This design was run with a modified .lib file in place of the original IHP SG13G2 PDK's. Gate delays, capacitances and power were changed (see the excerpt below), so these are not the results of the original IHP SG13G2. The PDK's .lef, .gds and wire RC files are unchanged.

==> src/rtl/uart_tx_fifo_drain_if.sv <==
// FIFO-side handshake for the UART transmit drain: the transmitter pulls words
// from a first-word-fall-through FIFO using a single read strobe.
interface uart_tx_fifo_drain_if #(
    parameter int WIDTH = 8
);
    logic             i_empty;
    logic [WIDTH-1:0] i_data;
    logic             o_re;

    modport master (input i_empty, input i_data, output o_re);
    modport slave  (output i_empty, output i_data, input o_re);
endinterface

==> src/rtl/uart_tx_fifo_drain.sv <==
// UART transmitter that drains words from an upstream FIFO, one frame per word,
// with optional parity and one or two stop bits.
module uart_tx_fifo_drain #(
    parameter int WIDTH        = 8,
    parameter int CLKS_PER_BIT = 16,
    parameter int PARITY       = 0,
    parameter int STOP_BITS    = 1
) (
    input  logic                        i_clk,
    input  logic                        i_rst_n,
    input  logic                        i_en,
    uart_tx_fifo_drain_if.master        fifo,
    output logic                        o_tx,
    output logic                        o_busy,
    output logic                        o_done
);
    localparam int TW = (CLKS_PER_BIT > 1) ? $clog2(CLKS_PER_BIT) : 1;
    localparam int IW = $clog2(WIDTH);
    localparam logic [TW-1:0] TIMER_LAST = TW'(CLKS_PER_BIT - 1);
    localparam logic [IW-1:0] DATA_LAST  = IW'(WIDTH - 1);
    localparam logic [IW-1:0] STOP_LAST  = IW'(STOP_BITS - 1);

    typedef enum logic [2:0] {IDLE, START, DATA, PAR, STOP} state_e;

    state_e           state_q, state_d;
    logic [TW-1:0]    timer_q, timer_d;
    logic [IW-1:0]    bit_idx_q, bit_idx_d;
    logic [WIDTH-1:0] shift_q, shift_d;
    logic             parity_q, parity_d;
    logic             tx_q, tx_d;
    logic             done_q, done_d;
    logic             rd_en;
    logic             bit_end;
    logic             parity_nxt;

    // Reset gates the strobe so no word is popped during the reset cycle.
    assign rd_en      = (state_q == IDLE) & i_en & ~fifo.i_empty & i_rst_n;
    assign bit_end    = (timer_q == TIMER_LAST);
    assign parity_nxt = parity_q ^ shift_q[0];

    assign fifo.o_re = rd_en;
    assign o_tx      = tx_q;
    assign o_busy    = (state_q != IDLE);
    assign o_done    = done_q;

    always_comb begin
        state_d   = state_q;
        timer_d   = timer_q;
        bit_idx_d = bit_idx_q;
        shift_d   = shift_q;
        parity_d  = parity_q;
        tx_d      = tx_q;
        done_d    = 1'b0;

        if (state_q != IDLE) begin
            timer_d = bit_end ? '0 : timer_q + 1'b1;
        end

        case (state_q)
            IDLE: begin
                tx_d = 1'b1;
                if (rd_en) begin
                    shift_d   = fifo.i_data;
                    parity_d  = 1'b0;
                    timer_d   = '0;
                    bit_idx_d = '0;
                    tx_d      = 1'b0;
                    state_d   = START;
                end
            end
            START: begin
                if (bit_end) begin
                    tx_d      = shift_q[0];
                    bit_idx_d = '0;
                    state_d   = DATA;
                end
            end
            DATA: begin
                if (bit_end) begin
                    shift_d  = shift_q >> 1;
                    parity_d = parity_nxt;
                    if (bit_idx_q == DATA_LAST) begin
                        bit_idx_d = '0;
                        if (PARITY != 0) begin
                            tx_d    = (PARITY == 2) ? ~parity_nxt : parity_nxt;
                            state_d = PAR;
                        end else begin
                            tx_d    = 1'b1;
                            state_d = STOP;
                        end
                    end else begin
                        bit_idx_d = bit_idx_q + 1'b1;
                        tx_d      = shift_q[1];
                    end
                end
            end
            PAR: begin
                if (bit_end) begin
                    tx_d      = 1'b1;
                    bit_idx_d = '0;
                    state_d   = STOP;
                end
            end
            STOP: begin
                // The bit index doubles as the stop-bit counter.
                if (bit_end) begin
                    if (bit_idx_q == STOP_LAST) begin
                        bit_idx_d = '0;
                        done_d    = 1'b1;
                        state_d   = IDLE;
                    end else begin
                        bit_idx_d = bit_idx_q + 1'b1;
                    end
                end
            end
            default: begin
                state_d = IDLE;
            end
        endcase
    end

    always_ff @(posedge i_clk) begin
        if (!i_rst_n) begin
            state_q   <= IDLE;
            timer_q   <= '0;
            bit_idx_q <= '0;
            shift_q   <= '0;
            parity_q  <= 1'b0;
            tx_q      <= 1'b1;
            done_q    <= 1'b0;
        end else begin
            state_q   <= state_d;
            timer_q   <= timer_d;
            bit_idx_q <= bit_idx_d;
            shift_q   <= shift_d;
            parity_q  <= parity_d;
            tx_q      <= tx_d;
            done_q    <= done_d;
        end
    end
endmodule

==> src/flat_wrapper.sv <==
// flat-port wrapper written by rule: the top's interface ports become plain ports
module uart_tx_fifo_drain_flat 
#(
    parameter int WIDTH        = 8,
    parameter int CLKS_PER_BIT = 16,
    parameter int PARITY       = 0,
    parameter int STOP_BITS    = 1
)
  (i_clk, i_rst_n, i_en, o_tx, o_busy, o_done, fifo_i_empty, fifo_i_data, fifo_o_re);
  uart_tx_fifo_drain_if #(.WIDTH(WIDTH)) fifo_i ();
  input  logic i_clk;
  input  logic i_rst_n;
  input  logic i_en;
  output logic o_tx;
  output logic o_busy;
  output logic o_done;
  input wire logic [$bits(fifo_i.i_empty)-1:0] fifo_i_empty;
  input wire logic [$bits(fifo_i.i_data)-1:0] fifo_i_data;
  output wire logic [$bits(fifo_i.o_re)-1:0] fifo_o_re;
  assign fifo_i.i_empty = fifo_i_empty;
  assign fifo_i.i_data = fifo_i_data;
  assign fifo_o_re = fifo_i.o_re;
  uart_tx_fifo_drain #(.WIDTH(WIDTH), .CLKS_PER_BIT(CLKS_PER_BIT), .PARITY(PARITY), .STOP_BITS(STOP_BITS)) u_core (.i_clk(i_clk), .i_rst_n(i_rst_n), .i_en(i_en), .fifo(fifo_i), .o_tx(o_tx), .o_busy(o_busy), .o_done(o_done));
endmodule
==> config.mk <==
export PLATFORM = ihp-sg13g2
export DESIGN_NAME = uart_tx_fifo_drain_flat
export DESIGN_NICKNAME = d
export VERILOG_FILES = /design/src/rtl/uart_tx_fifo_drain_if.sv /design/src/rtl/uart_tx_fifo_drain.sv /design/src/flat_wrapper.sv
export SDC_FILE = /design/constraint.sdc
export NUM_CORES = 1
export LEC_CHECK = 0
export BUFFER_PORTS_ARGS = -buffer_cell sg13g2_buf_4
export CAP_MARGIN = 0
export CORE_UTILIZATION = 40
export CTS_CLUSTER_DIAMETER = 30
export CTS_CLUSTER_SIZE = 8
export DETAILED_ROUTE_END_ITERATION = 6
export GPL_TIMING_DRIVEN = 0
export HOLD_SLACK_MARGIN = 0.15
export LIB_FILES = /design/modified/sg13g2_stdcell_typ_1p20V_25C.lib
export RECOVER_POWER = 100
export SYNTH_ARGS = -nofsm -noshare
export SYNTH_HDL_FRONTEND = slang
export SYNTH_SLANG_ARGS = --single-unit
==> constraint.sdc <==
create_clock -name i_clk -period 1.1 [get_ports i_clk]
set_clock_uncertainty 0.1 [all_clocks]
set_input_delay 0.11 -clock i_clk [delete_from_list [all_inputs] [get_ports i_clk]]
set_output_delay 0.11 -clock i_clk [all_outputs]
set_load 0.02 [all_outputs]
==> ihp-sg13g2_excerpts/config.mk <==
# Some lines of ihp-sg13g2/config.mk
# A value set with ?= is a default, which the design's own settings replace.
export DONT_USE_CELLS += \
sg13g2_lgcp_1 \
sg13g2_sighold \
sg13g2_slgcp_1 \
sg13g2_dfrbp_2
export IO_PLACER_V ?= Metal2
export IO_PLACER_H ?= Metal3
export CORE_MARGIN ?= 17.5
export PLACE_DENSITY ?= 0.65
export MIN_ROUTING_LAYER    ?= Metal2
export MAX_ROUTING_LAYER    ?= Metal5
==> ihp-sg13g2_excerpts/tech.lef <==
# Some lines of ihp-sg13g2/lef/sg13g2_tech.lef
LAYER Metal1
  TYPE ROUTING ;
  DIRECTION HORIZONTAL ;
  PITCH 0.42 ;
  WIDTH 0.16 ;
END Metal1
LAYER Metal2
  TYPE ROUTING ;
  DIRECTION VERTICAL ;
  PITCH 0.48 ;
  WIDTH 0.20 ;
END Metal2
LAYER Metal3
  TYPE ROUTING ;
  DIRECTION HORIZONTAL ;
  PITCH 0.42 ;
  WIDTH 0.20 ;
END Metal3
LAYER Metal4
  TYPE ROUTING ;
  DIRECTION VERTICAL ;
  PITCH 0.48 ;
  WIDTH 0.20 ;
END Metal4
LAYER Metal5
  TYPE ROUTING ;
  DIRECTION HORIZONTAL ;
  PITCH 0.42 ;
  WIDTH 0.20 ;
END Metal5
# Some lines of ihp-sg13g2/lef/sg13g2_stdcell.lef
SITE CoreSite
  CLASS CORE ;
  SIZE 0.48 BY 3.78 ;
END CoreSite
==> ihp-sg13g2_excerpts/setRC.tcl <==
# Some lines of ihp-sg13g2/setRC.tcl
# kohm/um and pF/um, for estimates until the routed wires are extracted.
set_layer_rc -layer Metal2 -resistance 2.53519E-03 -capacitance 1.69121E-04
set_layer_rc -layer Metal3 -resistance 1.54329E-03 -capacitance 1.82832E-04
set_layer_rc -layer Metal4 -resistance 6.31424E-04 -capacitance 1.66454E-04
set_layer_rc -layer Metal5 -resistance 6.84051E-04 -capacitance 8.57431E-05
set_wire_rc -signal -resistance 2.07259E-03 -capacitance 1.73072E-04
set_wire_rc -clock -resistance 2.48603E-03 -capacitance 1.44812E-04
==> ihp-sg13g2_excerpts/modified/cells.lib <==
/* Modified .lib (not the original IHP SG13G2 values) */
/* An excerpt, not the whole library; the values are the modified ones that the flow read. Cells:
   for some kinds of gate, the type with the most total area after synthesis of run 1. It also
   covers part of the worst setup path after layout of run 1. Delay tables are given for some arcs
   of that path, cut to the rows and columns near its slews and loads. Further tables are examples,
   with their first few index points only. Other cells, attributes and tables are omitted. */
/* /design/modified/sg13g2_stdcell_typ_1p20V_25C.lib (modified) */
library (sg13g2_stdcell_typ_1p20V_25C) {
  delay_model : table_lookup;
  capacitive_load_unit (1,pf);
  leakage_power_unit : "1pW";
  time_unit : "1ns";
  voltage_unit : "1V";
  input_threshold_pct_fall : 50;
  input_threshold_pct_rise : 50;
  nom_voltage : 1.2;
  output_threshold_pct_fall : 50;
  output_threshold_pct_rise : 50;
  slew_lower_threshold_pct_fall : 20;
  slew_lower_threshold_pct_rise : 20;
  slew_upper_threshold_pct_fall : 80;
  slew_upper_threshold_pct_rise : 80;
  power_lut_template (POWER_7x7ds1) {
    variable_1 : input_transition_time;
    variable_2 : total_output_net_capacitance;
  }
  lu_table_template (TIMING_DELAY_7x7ds1) {
    variable_1 : input_net_transition;
    variable_2 : total_output_net_capacitance;
  }
  power_lut_template (passive_POWER_7x1ds1) {
    variable_1 : input_transition_time;
  }
  cell (sg13g2_a21oi_1) {
    area : 9.072;
    cell_leakage_power : 76.6996;
    pin (Y) {
      direction : "output";
      function : "!((A1*A2)+B1)";
      timing () {
        related_pin : "A1";
        timing_sense : negative_unate;
        timing_type : combinational;
        cell_fall (TIMING_DELAY_7x7ds1) {
          index_1 ("0.0186, 0.0966, 0.174");
          index_2 ("0.001, 0.0234");
          values ( \
            "0.0394872, 0.134277", \
            "0.0686326, 0.176287", \
            "0.0868663, 0.213236" \
          );
        }
      }
    }
    pin (A1) {
      direction : "input";
      capacitance : 0.00195905;
      rise_capacitance : 0.00194085;
      fall_capacitance : 0.00197725;
    }
    pin (A2) {
      direction : "input";
      capacitance : 0.00198217;
      rise_capacitance : 0.00201228;
      fall_capacitance : 0.00195205;
    }
    pin (B1) {
      direction : "input";
      capacitance : 0.00187089;
      rise_capacitance : 0.00191672;
      fall_capacitance : 0.00182506;
    }
  }
  cell (sg13g2_and2_1) {
    area : 9.072;
    cell_leakage_power : 88.0704;
    pin (X) {
      direction : "output";
      function : "(A*B)";
      timing () {
        related_pin : "A";
        timing_sense : positive_unate;
        timing_type : combinational;
        cell_rise (TIMING_DELAY_7x7ds1) {
          index_1 ("0.0186, 0.0966, 0.174");
          index_2 ("0.001, 0.0234");
          values ( \
            "0.052375, 0.106715", \
            "0.0778049, 0.132914", \
            "0.0944927, 0.150254" \
          );
        }
      }
    }
    pin (A) {
      direction : "input";
      capacitance : 0.00223745;
      rise_capacitance : 0.00223905;
      fall_capacitance : 0.00223585;
    }
    pin (B) {
      direction : "input";
      capacitance : 0.00223179;
      rise_capacitance : 0.00227876;
      fall_capacitance : 0.00218481;
    }
  }
  cell (sg13g2_buf_1) {
    area : 7.2576;
    pin (X) {
      direction : "output";
      function : "A";
      timing () {
        related_pin : "A";
        timing_sense : positive_unate;
        timing_type : combinational;
        cell_fall (TIMING_DELAY_7x7ds1) {
          index_1 ("0.0186, 0.0966, 0.174");
          index_2 ("0.001, 0.0234, 0.039");
          values ( \
            "0.0537523, 0.110049, 0.145629", \
            "0.0871909, 0.144979, 0.180627", \
            "0.107529, 0.166733, 0.202492" \
          );
        }
      }
    }
    pin (A) {
      direction : "input";
      capacitance : 0.00156174;
      rise_capacitance : 0.00158198;
      fall_capacitance : 0.00154149;
    }
  }
  cell (sg13g2_buf_8) {
    area : 23.5872;
    cell_leakage_power : 367.126;
    pin (X) {
      direction : "output";
      function : "A";
    }
    pin (A) {
      direction : "input";
      capacitance : 0.00591039;
      rise_capacitance : 0.00600911;
      fall_capacitance : 0.00581168;
    }
  }
  cell (sg13g2_dfrbpq_1) {
    area : 48.9888;
    cell_leakage_power : 444.149;
    pin (Q) {
      direction : "output";
      function : "IQ";
    }
    pin (CLK) {
      direction : "input";
      capacitance : 0.00229883;
      rise_capacitance : 0.00246456;
      fall_capacitance : 0.00210549;
      internal_power () {
        rise_power (passive_POWER_7x1ds1) {
          index_1 ("0.0186, 0.0966, 0.174");
          values ( \
            "0.00817463, 0.00788877, 0.00790831" \
          );
        }
      }
    }
    pin (D) {
      direction : "input";
      capacitance : 0.00117828;
      rise_capacitance : 0.00116991;
      fall_capacitance : 0.00118667;
    }
    pin (RESET_B) {
      direction : "input";
      capacitance : 0.00422193;
      rise_capacitance : 0.00423017;
      fall_capacitance : 0.00421506;
    }
    ff (IQ,IQN) {
      clear : "RESET_B'";
      clocked_on : "CLK";
      next_state : "D";
    }
  }
  cell (sg13g2_dfrbpq_2) {
    area : 50.8032;
    pin (Q) {
      direction : "output";
      function : "IQ";
      timing () {
        related_pin : "CLK";
        timing_sense : non_unate;
        timing_type : rising_edge;
        cell_rise (TIMING_DELAY_7x7ds1) {
          index_1 ("0.0186, 0.0966");
          index_2 ("0.001, 0.0468, 0.078");
          values ( \
            "0.16078, 0.229675, 0.271492", \
            "0.196827, 0.265714, 0.307499" \
          );
        }
      }
    }
    pin (CLK) {
      direction : "input";
      capacitance : 0.00230662;
      rise_capacitance : 0.00247263;
      fall_capacitance : 0.00211294;
    }
    pin (D) {
      direction : "input";
      capacitance : 0.00118132;
      rise_capacitance : 0.00117306;
      fall_capacitance : 0.00118959;
    }
    pin (RESET_B) {
      direction : "input";
      capacitance : 0.0042585;
      rise_capacitance : 0.0042671;
      fall_capacitance : 0.00425133;
    }
    ff (IQ,IQN) {
      clear : "RESET_B'";
      clocked_on : "CLK";
      next_state : "D";
    }
  }
  cell (sg13g2_inv_1) {
    area : 5.4432;
    cell_leakage_power : 35.2818;
    pin (Y) {
      direction : "output";
      function : "!(A)";
      timing () {
        related_pin : "A";
        timing_sense : negative_unate;
        timing_type : combinational;
        cell_rise (TIMING_DELAY_7x7ds1) {
          index_1 ("0.0186, 0.0966, 0.174");
          index_2 ("0.001, 0.0234");
          values ( \
            "0.0152179, 0.0628237", \
            "0.0294767, 0.0942605", \
            "0.0365999, 0.119162" \
          );
        }
      }
    }
    pin (A) {
      direction : "input";
      capacitance : 0.00278143;
      rise_capacitance : 0.00283162;
      fall_capacitance : 0.00273124;
    }
  }
  cell (sg13g2_mux2_1) {
    area : 18.144;
    cell_leakage_power : 128.096;
    pin (X) {
      direction : "output";
      function : "(!S*A0)+(S*A1)";
      timing () {
        related_pin : "A0";
        timing_sense : positive_unate;
        timing_type : combinational;
        cell_rise (TIMING_DELAY_7x7ds1) {
          index_1 ("0.0186, 0.0966, 0.174");
          index_2 ("0.001, 0.0234");
          values ( \
            "0.0660981, 0.125182", \
            "0.0958103, 0.155173", \
            "0.116029, 0.176139" \
          );
        }
      }
      internal_power () {
        related_pin : "S";
        rise_power (POWER_7x7ds1) {
          index_1 ("0.0186, 0.0966");
          index_2 ("0.001, 0.0234");
          values ( \
            "0.00862293, 0.0089845", \
            "0.00853616, 0.00887939" \
          );
        }
      }
    }
    pin (A0) {
      direction : "input";
      capacitance : 0.00278055;
      rise_capacitance : 0.00282301;
      fall_capacitance : 0.00273808;
    }
    pin (A1) {
      direction : "input";
      capacitance : 0.00288461;
      rise_capacitance : 0.0029269;
      fall_capacitance : 0.00284232;
    }
    pin (S) {
      direction : "input";
      capacitance : 0.00505031;
      rise_capacitance : 0.00509659;
      fall_capacitance : 0.00500403;
    }
  }
  cell (sg13g2_nand2_1) {
    area : 7.2576;
    cell_leakage_power : 62.5591;
    pin (Y) {
      direction : "output";
      function : "!(A*B)";
      internal_power () {
        related_pin : "B";
        rise_power (POWER_7x7ds1) {
          index_1 ("0.0186, 0.0966");
          index_2 ("0.001, 0.0234, 0.039");
          values ( \
            "0.00249359, 0.0026822, 0.00265065", \
            "0.00229858, 0.00250818, 0.00251482" \
          );
        }
      }
    }
    pin (A) {
      direction : "input";
      capacitance : 0.00222217;
      rise_capacitance : 0.00225428;
      fall_capacitance : 0.00219005;
    }
    pin (B) {
      direction : "input";
      capacitance : 0.00229315;
      rise_capacitance : 0.00238394;
      fall_capacitance : 0.00220235;
    }
  }
  cell (sg13g2_nand3_1) {
    area : 9.072;
    pin (Y) {
      direction : "output";
      function : "!(A*B*C)";
      timing () {
        related_pin : "A";
        timing_sense : negative_unate;
        timing_type : combinational;
        cell_fall (TIMING_DELAY_7x7ds1) {
          index_1 ("0.0186, 0.0966");
          index_2 ("0.001, 0.0234");
          values ( \
            "0.0527155, 0.216292", \
            "0.0833047, 0.260497" \
          );
        }
      }
    }
    pin (A) {
      direction : "input";
      capacitance : 0.00221742;
      rise_capacitance : 0.00224512;
      fall_capacitance : 0.00218973;
    }
    pin (B) {
      direction : "input";
      capacitance : 0.00231731;
      rise_capacitance : 0.00239848;
      fall_capacitance : 0.00223613;
    }
    pin (C) {
      direction : "input";
      capacitance : 0.00229396;
      rise_capacitance : 0.00238719;
      fall_capacitance : 0.00220073;
    }
  }
  cell (sg13g2_nand4_1) {
    area : 10.8864;
    pin (Y) {
      direction : "output";
      function : "!(A*B*C*D)";
      timing () {
        related_pin : "C";
        timing_sense : negative_unate;
        timing_type : combinational;
        cell_fall (TIMING_DELAY_7x7ds1) {
          index_1 ("0.0186, 0.0966, 0.174");
          index_2 ("0.001, 0.0234");
          values ( \
            "0.0950276, 0.308537", \
            "0.125808, 0.344522", \
            "0.147316, 0.375804" \
          );
        }
      }
    }
    pin (A) {
      direction : "input";
      capacitance : 0.00221069;
      rise_capacitance : 0.0022349;
      fall_capacitance : 0.00218648;
    }
    pin (B) {
      direction : "input";
      capacitance : 0.00231796;
      rise_capacitance : 0.00239237;
      fall_capacitance : 0.00224354;
    }
    pin (C) {
      direction : "input";
      capacitance : 0.00233238;
      rise_capacitance : 0.00241658;
      fall_capacitance : 0.00224818;
    }
    pin (D) {
      direction : "input";
      capacitance : 0.00230949;
      rise_capacitance : 0.00240338;
      fall_capacitance : 0.00221561;
    }
  }
  cell (sg13g2_nor2_1) {
    area : 7.2576;
    cell_leakage_power : 66.3388;
    pin (Y) {
      direction : "output";
      function : "!(A+B)";
      timing () {
        related_pin : "A";
        timing_sense : negative_unate;
        timing_type : combinational;
        cell_rise (TIMING_DELAY_7x7ds1) {
          index_1 ("0.0186, 0.0966, 0.174");
          index_2 ("0.001, 0.0234, 0.039");
          values ( \
            "0.0348168, 0.143521, 0.218038", \
            "0.0544568, 0.169353, 0.24412", \
            "0.0651284, 0.191893, 0.267614" \
          );
        }
      }
    }
    pin (A) {
      direction : "input";
      capacitance : 0.00231092;
      rise_capacitance : 0.00228926;
      fall_capacitance : 0.00233258;
    }
    pin (B) {
      direction : "input";
      capacitance : 0.00221849;
      rise_capacitance : 0.00227451;
      fall_capacitance : 0.00216246;
    }
  }
  cell (sg13g2_o21ai_1) {
    area : 9.072;
    cell_leakage_power : 92.4472;
    pin (Y) {
      direction : "output";
      function : "!((A1+A2)*B1)";
      timing () {
        related_pin : "A1";
        timing_sense : negative_unate;
        timing_type : combinational;
        cell_rise (TIMING_DELAY_7x7ds1) {
          index_1 ("0.0186, 0.0966, 0.174");
          index_2 ("0.001, 0.0234");
          values ( \
            "0.0461206, 0.154303", \
            "0.0657903, 0.176662", \
            "0.07858, 0.195798" \
          );
        }
      }
    }
    pin (A1) {
      direction : "input";
      capacitance : 0.00330412;
      rise_capacitance : 0.0033949;
      fall_capacitance : 0.00321334;
    }
    pin (A2) {
      direction : "input";
      capacitance : 0.00327379;
      rise_capacitance : 0.00345699;
      fall_capacitance : 0.00309059;
    }
    pin (B1) {
      direction : "input";
      capacitance : 0.00314544;
      rise_capacitance : 0.00323363;
      fall_capacitance : 0.00305725;
    }
  }
  cell (sg13g2_or2_1) {
    area : 9.072;
    cell_leakage_power : 60.8944;
    pin (X) {
      direction : "output";
      function : "(A+B)";
      timing () {
        related_pin : "A";
        timing_sense : positive_unate;
        timing_type : combinational;
        cell_rise (TIMING_DELAY_7x7ds1) {
          index_1 ("0.0186, 0.0966, 0.174");
          index_2 ("0.001, 0.0234");
          values ( \
            "0.0501664, 0.108883", \
            "0.0832421, 0.142425", \
            "0.104572, 0.164529" \
          );
        }
      }
    }
    pin (A) {
      direction : "input";
      capacitance : 0.00165406;
      rise_capacitance : 0.00164773;
      fall_capacitance : 0.00166039;
    }
    pin (B) {
      direction : "input";
      capacitance : 0.00153907;
      rise_capacitance : 0.0015738;
      fall_capacitance : 0.00150433;
    }
  }
  cell (sg13g2_tiehi) {
    area : 7.2576;
    cell_leakage_power : 25.5491;
    pin (L_HI) {
      direction : "output";
      function : "1";
    }
  }
  cell (sg13g2_xor2_1) {
    area : 14.5152;
    cell_leakage_power : 101.649;
    pin (X) {
      direction : "output";
      function : "(A^B)";
      timing () {
        related_pin : "A";
        timing_sense : non_unate;
        timing_type : combinational;
        cell_rise (TIMING_DELAY_7x7ds1) {
          index_1 ("0.0186, 0.0966, 0.174");
          index_2 ("0.001, 0.0234");
          values ( \
            "0.0640116, 0.207827", \
            "0.0952002, 0.243906", \
            "0.114287, 0.274277" \
          );
        }
      }
    }
    pin (A) {
      direction : "input";
      capacitance : 0.00430895;
      rise_capacitance : 0.00436024;
      fall_capacitance : 0.00425766;
    }
    pin (B) {
      direction : "input";
      capacitance : 0.00385171;
      rise_capacitance : 0.00391258;
      fall_capacitance : 0.00379084;
    }
  }
}
Results with the modified .lib:
**Cells and area after synthesis of run 1, for the excerpt's cell types**

Instances and area:

| cell type | count | total area (um^2) |
|---|---|---|
| dfrbpq_1 | 20 | 979.8 |
| mux2_1 | 9 | 163.3 |
| nand2_1 | 14 | 101.6 |
| a21oi_1 | 11 | 99.8 |
| buf_8 | 3 | 70.8 |
| nor2_1 | 9 | 65.3 |
| o21ai_1 | 5 | 45.4 |
| xor2_1 | 3 | 43.5 |
| and2_1 | 4 | 36.3 |
| nand3_1 | 4 | 36.3 |
| buf_1 | 4 | 29.0 |
| inv_1 | 5 | 27.2 |
| or2_1 | 3 | 27.2 |
| nand4_1 | 2 | 21.8 |
| tiehi | 1 | 7.3 |
| types not in the excerpt (17) | 36 | 440.9 |
| total | 133 | 2195.4 |

**Worst setup path after layout of run 1, arc by arc**

Extracted parasitics: loads include the wires, and delays are computed at the effective capacitance, not at the whole load.

- Kind: reg-to-reg
- Clock arrival at the launching flip-flop: 0.1832 ns

Arcs:

| cell type | arc | edges | wire delay to the input (ns) | slew at the input (ns) | fanout | output load (pF) | cell delay (ns) |
|---|---|---|---|---|---|---|---|
| dfrbpq_2 | CLK to Q | rise to rise | 0.0000 | 0.0393 | 2 | 0.0074 | 0.1800 |
| nand4_1 | C to Y | rise to fall | 0.0001 | 0.0291 | 1 | 0.0030 | 0.1185 |
| buf_2 | A to X | fall to fall | 0.0000 | 0.0873 | 2 | 0.0102 | 0.1077 |
| nand2_2 | B to Y | fall to rise | 0.0001 | 0.0308 | 1 | 0.0032 | 0.0380 |
| nand3_1 | A to Y | rise to fall | 0.0000 | 0.0297 | 1 | 0.0075 | 0.1051 |
| buf_8 | A to X | fall to fall | 0.0001 | 0.1039 | 2 | 0.0152 | 0.1098 |
| buf_16 | A to X | fall to fall | 0.0001 | 0.0247 | 2 | 0.0173 | 0.0703 |
| buf_16 | A to X | fall to fall | 0.0002 | 0.0198 | 8 | 0.0237 | 0.0691 |
| buf_1 | A to X | fall to fall | 0.0001 | 0.0208 | 1 | 0.0069 | 0.0696 |
| nand2_1 | B to Y | fall to rise | 0.0001 | 0.0312 | 1 | 0.0037 | 0.0463 |
| a21oi_1 | A1 to Y | rise to fall | 0.0000 | 0.0362 | 1 | 0.0029 | 0.0543 |

- Arrival: 1.1526 ns
- Data required time: 1.0703 ns
- Slack: -0.0823 ns

Results with the modified .lib:
==> results_dict.tcl, run 1 <==
set metrics [dict create \
    status "finished with violations" \
    violations "setup timing" \
    yosysUniqueCellTypes 32 \
    cts_buffers 5 \
    reg2reg_depth 10 \
    nets 216 \
    hold_class "in2reg" \
    port_buffers 14 \
    p_seq_share_pct 52.7 \
    cts_hold_buf 8 \
    synthFlopType "dfrbpq_1" \
    dr.pass1.iters 4 \
    netlist.area_leader.share_pct 44.63 \
    grt_overflow 0 \
    finalSetupViolCount 13 \
    hold_depth 4 \
    die_w_um 109.1 \
    cellLeakagePower_nw 79.49 \
    grt_pass1_wl_mm 6.163 \
    synth-compound-area-share_pct 10.91 \
    die_area_mm2 0.01190 \
    p_switching_uw 281.5 \
    grtUsageTotal_pct 4.573 \
    yosysWarningCount 1 \
    drv_cap 0 \
    maxSlewHeadroom_pct 93.78 \
    criticalPathCategory "reg2reg" \
    cts_tree "done" \
    wl_metal3_mm 1.635 \
    peakVddDrop_v 0.003780 \
    start_kind "flip-flop" \
    via_count 1108 \
    grt_setup_unrepaired "yes" \
    nFillCells 290 \
    max_freq_ghz 0.8458 \
    place_area_mm2 0.002580 \
    clk_latency_ns 0.18 \
    final_common_cell "buf_1" \
    synth_mux_area_share_pct 7.438 \
    synth_comb_area_leader "simple AND/OR/NAND/NOR gates" \
    first_iter_violations 66 \
    syn_area_per_cell_um2 16.51 \
    drt_wl_total_mm 3.927 \
    floorplan.initialDensity_pct 41.62 \
    p_sw_share_pct 18.91 \
    wl_per_cell_um 19.44 \
    synth_largest_area_cell "dfrbpq_1" \
    coreArea_mm2 0.005274 \
    vias_per_cell 5.485 \
    ant_nets 0 \
    cts.path.max_buffers 2 \
    internal_power_mw 1.207 \
    clock_sinks 20 \
    tap_cells 0 \
    std_cell_rows 19 \
    synth-xor-area-share_pct 3.306 \
    antenna_found_initial 0 \
    synthTopCellsByArea "dfrbpq_1 45%, mux2_1 7.4%, nand2_1 4.6%" \
    fin_util_pct 57.52 \
    num_antenna_cells 0 \
    fanout_violations 0 \
    worstPathArrival_ns 1.15 \
    pre_cts_ws_ns -0.2676 \
    finalCritPeriodShare_pct 107.5 \
    place.gp.congestion 0.4678 \
    netlist_instances 133 \
    grt_pass1_vias 1098 \
    synth_simple_gate_area_share_pct 24.46 \
    fin_crit_ns 1.182 \
    ys_ff_latch 20 \
    crit_fanout 8 \
    end_kind "flip-flop" \
    htreeDepth 2 \
    grt_max_degree 9 \
    power.share.combinational_pct 25.0 \
    required_ns 1.07 \
    ys_seq_area_share_pct 44.63 \
    hold_viol_final 0 \
    fin_area_mm2 0.003034 \
    final_max_slew_viol_count 0 \
    wl_metal4_um 142 \
    detailedPlacementHpwl_mm 2.717 \
    wirelength_metal2_mm 2.148 \
    drc 0 \
    cts.clk_slew.worst_paths_ns 0.04 \
    synth_area_mm2 0.002195 \
    layout_common_cells "21 x buf_1, 20 x tiehi, 18 x buf_4" \
    areaGrowthSynthToFinish_pct 38.18 \
    die_h_um 109.1 \
    power_density_mw_per_mm2 490.5 \
    clkPwrFrac_pct 22.3 \
    clockRootBuffer "buf_4" \
    drive_gt1_share_pct 25.25 \
    worstMarginPinSlew_ns 0.1559 \
    setup_ws_ns -0.08230 \
    io_pins 16 \
]
registers in the layout, indices dropped and copies added, names as in the netlist:
signal and flops:
u_core.shift_q 8, u_core.bit_idx_q 3, u_core.state_q 3, u_core.timer_q 4
u_core.o_tx 1, u_core.o_done 1
worst paths after layout:
kind / slack, ns / endpoint / start
hold / removal: 0.11 / u_core.shift_q[6]$_SDFFE_PN0P_ / fifo_i_data[6]
setup reg to reg: -0.08 / u_core.shift_q[5]$_SDFFE_PN0P_ / u_core.timer_q[2]$_SDFF_PN0_
hold reg to reg: 0.19 / u_core.shift_q[0]$_SDFFE_PN0P_ / u_core.shift_q[0]$_SDFFE_PN0P_
setup / recovery: -0.08 / u_core.shift_q[5]$_SDFFE_PN0P_ / u_core.timer_q[2]$_SDFF_PN0_
cell families after synthesis:
group	Yosys count
xor+xnor	5
simple gates	60
mux	9
compound gates	23
flops	20
buf+inv	15
other cells	1
worst max-delay path, stage by stage (launching register included):
cell and delay (ns):
dfrbpq_2 0.18, nand4_1 0.12, buf_2 0.11, nand2_2 0.04
nand3_1 0.11, buf_8 0.11, buf_16 0.07, buf_16 0.07
buf_1 0.07, nand2_1 0.05, a21oi_1 0.05
final cells by class:
cell class              count  area [um^2]  share of cell area [%]
plain buffers               8        125.2                   4.127
clock buffers               5        72.58                   2.392
inverters                   5        29.03                  0.9569
multi-input cells          97         1069                   35.23
flip-flops and latches     20        985.2                   32.48
tie cells                  20        145.2                   4.785
repair buffers             47        607.8                   20.04
timing repair:
action,4_1_cts,5_1_grt
resized for setup,20,19
pin swaps,4,12
setup buffers,8,11
endpoints found under the setup margin,13,17
hold endpoints to repair,20,1
per-layer routing:
layer / global-route usage, % / share of wire (%) / up-vias
Metal2: 11.37 / 55 / 497
Metal4: 0 / 3.6 / 0
Metal5: 0 / 0 / -
Metal1: - / - / 589
Metal3: 7.427 / 42 / 22
power groups by stage:
| stage | Combinational [mW] | Clock, mW | Sequential [mW] |
|---|---|---|---|
| after floorplan | 0.213 | 0 | 0.791 |
| after global placement | 0.281 | 0 | 0.792 |
| after detailed placement | 0.291 | 0 | 0.794 |
| after CTS | 0.355 | 0.343 | 0.784 |
| after global routing | 0.402 | 0.373 | 0.788 |
| final | 0.372 | 0.332 | 0.784 |
Yosys cell counts (all sizes together), types with 4 or more instances:
cell type and count:
a21oi 14, and2 4, buf 10, dfrbpq 20
inv 5, mux2 9, nand2 14, nand2b 10
nand3 4, nor2 10, nor3 4, o21ai 5
per-stage QoR:
| step | cells | TNS [ns] | power (mW) | hold slack, ns |
|---|---|---|---|---|
| 2_1_floorplan | 152 | -0.08402 | 1.005 | 0.1598 |
| 3_3_place_gp | 166 | -0.6966 | 1.074 | 0.1771 |
| 3_5_place_dp | 172 | -2.440 | 1.086 | 0.1863 |
| 4_1_cts | 192 | -0.7073 | 1.482 | 0.1034 |
| 5_1_grt | 202 | -2.072 | 1.563 | 0.1086 |
| 6_report | 202 | -0.4628 | 1.488 | 0.1104 |
(Power assumes the default switching activity.)
==> inputs of run 2 (changes only) <==
SETUP_SLACK_MARGIN = 0.02   (was unset)
clock period = 1.4 ns   (was 1.1 ns; I/O delays follow)
Results with the modified .lib:
==> run 2 against run 1 <==
The run now ends clean. Sequential power decreased by 21%. Non-clock buffer count is 6 lower. Worst setup slack gained 0.18 ns. Register-to-register slack gained 0.18 ns. Critical path type unchanged. Hold slack improved by 0.080 ns. Global-route usage grew 0.20 points. Highest routed layer unchanged. Critical endpoint is now u_core.state_q[1]$_SDFFE_PN0P_. Largest cell class unchanged. Total power fell by 21%.
==> results_dict.tcl, run 2 (synthesis results as in run 1) <==
set metrics [dict create \
    status "finished clean" \
    grt_pass1_vias 1052 \
    wl_metal4_um 103 \
    fanout_violations 0 \
    wl_per_cell_um 19.79 \
    cellLeakagePower_nw 81.43 \
    grt_setup_unrepaired "yes" \
    r2r-start "u_core.state_q[2]$_SDFFE_PN0P_" \
    die_h_um 109.1 \
    grtUsageTotal_pct 4.770 \
    clk_latency_ns 0.18 \
    setup_ws_ns 0.09403 \
    power_density_mw_per_mm2 401.2 \
    detailedPlacementHpwl_mm 2.824 \
    finalSetupViolCount 0 \
    worst-path-buf-inv 4 \
    via_count 1034 \
    max_freq_ghz 0.7657 \
    drc 0 \
    maxSlewHeadroom_pct 92.94 \
    port_buffers 14 \
    drv_cap 0 \
    final_max_slew_viol_count 0 \
    grt_overflow 0 \
    std_cell_rows 19 \
    hold_path_startpoint "u_core.shift_q[3]$_SDFFE_PN0P_" \
    clock_sinks 20 \
    start_kind "flip-flop" \
    clockRootBuffer "buf_4" \
    worstMarginPinSlew_ns 0.1769 \
    pre_cts_ws_ns -0.1429 \
    fin_area_mm2 0.002927 \
    cts_buffers 5 \
    io_pins 16 \
    htreeDepth 2 \
    criticalPathCategory "reg2reg" \
    worstPathArrival_ns 1.28 \
    drive_gt1_share_pct 14.80 \
    num_antenna_cells 0 \
    reg.largest.list "u_core.shift_q x8, u_core.timer_q x4" \
    largest_reg_flops 8 \
    finalCritPeriodShare_pct 93.28 \
    hold_class "reg2reg" \
    holdWs_ns 0.1906 \
    cts.clk_slew.worst_paths_ns 0.04 \
    grt_pass1_wl_mm 6.300 \
    nets 210 \
    end_kind "flip-flop" \
    tap_cells 0 \
    fin_crit_ns 1.306 \
    cts_tree "done" \
    die_area_mm2 0.01190 \
    reg2reg_depth 9 \
    wl_metal3_mm 1.492 \
    total_power_mw 1.174 \
    crit_fanout 8 \
    regToRegEndpoint "u_core.state_q[1]$_SDFFE_PN0P_" \
    critical-path-max-stage-delay_ns 0.17 \
    finalSetupTns_ns 0 \
    required_ns 1.37 \
    min_to "u_core.shift_q[3]$_SDFFE_PN0P_" \
    hold_depth 2 \
    vias_per_cell 5.276 \
    place_area_mm2 0.002580 \
    place.gp.congestion 0.4686 \
    drt_wl_total_mm 3.878 \
    dr.pass1.iters 4 \
    peakVddDrop_v 0.002658 \
    first_iter_violations 93 \
    wirelength_metal2_mm 2.282 \
    slowest_stage "dfrbpq_1" \
    cts.path.max_buffers 2 \
    layout_common_cells "20 x dfrbpq_1, 20 x tiehi, 19 x buf_1" \
    coreArea_mm2 0.005274 \
    cp_top_family "buffers and inverters" \
    reg2reg_setup_slack_ns 0.09 \
    path_cells "buf_1, buf_1, nor2_2, nand2_1, buf_2, buf_2, o21ai_1, nor2_1, mux2_1" \
    hold_viol_final 0 \
    largest-register "u_core.shift_q" \
    floorplan.initialDensity_pct 41.62 \
    ant_nets 0 \
    areaGrowthSynthToFinish_pct 33.31 \
    antenna_found_initial 0 \
    die_w_um 109.1 \
    grt_max_degree 9 \
]
==> run 2: changes by cell type in the layout (fill, tap and decap cells not counted), moves of 3 or more <==
cell	previous run	this run
dfrbpq_2	3	0
nand2_2	4	0
nand2_1	10	14
a21oi_2	6	3
dfrbpq_1	17	20
a21oi_1	8	11
dlygate4sd3_1	7	10
buf_4	18	14
==> run 2: final cells by class <==
cell class | instances | area, um^2
Buffer | 10 | 163.3
Clock buffer | 5 | 72.58
Fill cell | 299 | 2348
Inverter | 5 | 27.22
Multi-Input combinational cell | 97 | 1012
Sequential cell | 20 | 979.8
Tie cell | 20 | 145.2
Timing Repair Buffer | 39 | 526.2
==> run 2: timing repair <==
| action | 4_1_cts | 5_1_grt |
|---|---|---|
| resized for setup | 5 | 8 |
| hold endpoints to repair | 17 | 0 |
| setup endpoints to repair | 5 | 10 |
| pin swaps | 1 | 4 |
| setup buffers | 2 | 7 |
| hold buffers | 11 | 0 |
==> run 2: how the worst max path moves through the flow <==
stage / to / cells after the start / from
final: u_core.state_q[1]$_SDFFE_PN0P_ / 9 / u_core.state_q[2]$_SDFFE_PN0P_
after detailed placement: u_core.shift_q[1]$_SDFFE_PN0P_ / 11 / u_core.state_q[0]$_SDFFE_PN0P_
after CTS: u_core.shift_q[0]$_SDFFE_PN0P_ / 11 / u_core.state_q[0]$_SDFFE_PN0P_
after global routing: u_core.shift_q[6]$_SDFFE_PN0P_ / 11 / u_core.state_q[0]$_SDFFE_PN0P_
after global placement: u_core.shift_q[0]$_SDFFE_PN0P_ / 9 / u_core.state_q[0]$_SDFFE_PN0P_
after floorplan: u_core.shift_q[0]$_SDFFE_PN0P_ / 9 / u_core.state_q[0]$_SDFFE_PN0P_
==> run 2: worst reg2reg max path, stage delays in order, from the launching register on <==
cell      delay (ns)
dfrbpq_1        0.17
buf_1           0.09
buf_1           0.16
nor2_2          0.06
nand2_1         0.04
buf_2           0.09
buf_2           0.14
o21ai_1         0.06
nor2_1          0.11
mux2_1          0.16
==> run 2: per-layer routing <==
metal / vias to the layer above / part of all wire, % / global-route usage (%)
Metal1: 571 / - / -
Metal2: 441 / 59 / 13.26
Metal3: 22 / 38 / 6.447
Metal4: 0 / 2.7 / 0.3617
Metal5: - / 0 / 0
==> run 2: report_power, final <==
| part | total [mW] | internal (mW) | switching [mW] |
|---|---|---|---|
| Combinational | 0.292 | 0.194 | 0.0976 |
| Sequential | 0.617 | 0.604 | 0.0127 |
| Clock | 0.265 | 0.153 | 0.112 |
==> run 2: through the flow <==
| stage | std cells | util, % |
|---|---|---|
| 2_1_floorplan | 152 | - |
| 3_5_place_dp | 172 | 48.92 |
| 6_report | 196 | 55.49 |
| 5_1_grt | 196 | 55.49 |
| 3_3_place_gp | 166 | 48.09 |
| 4_1_cts | 190 | 54.28 |
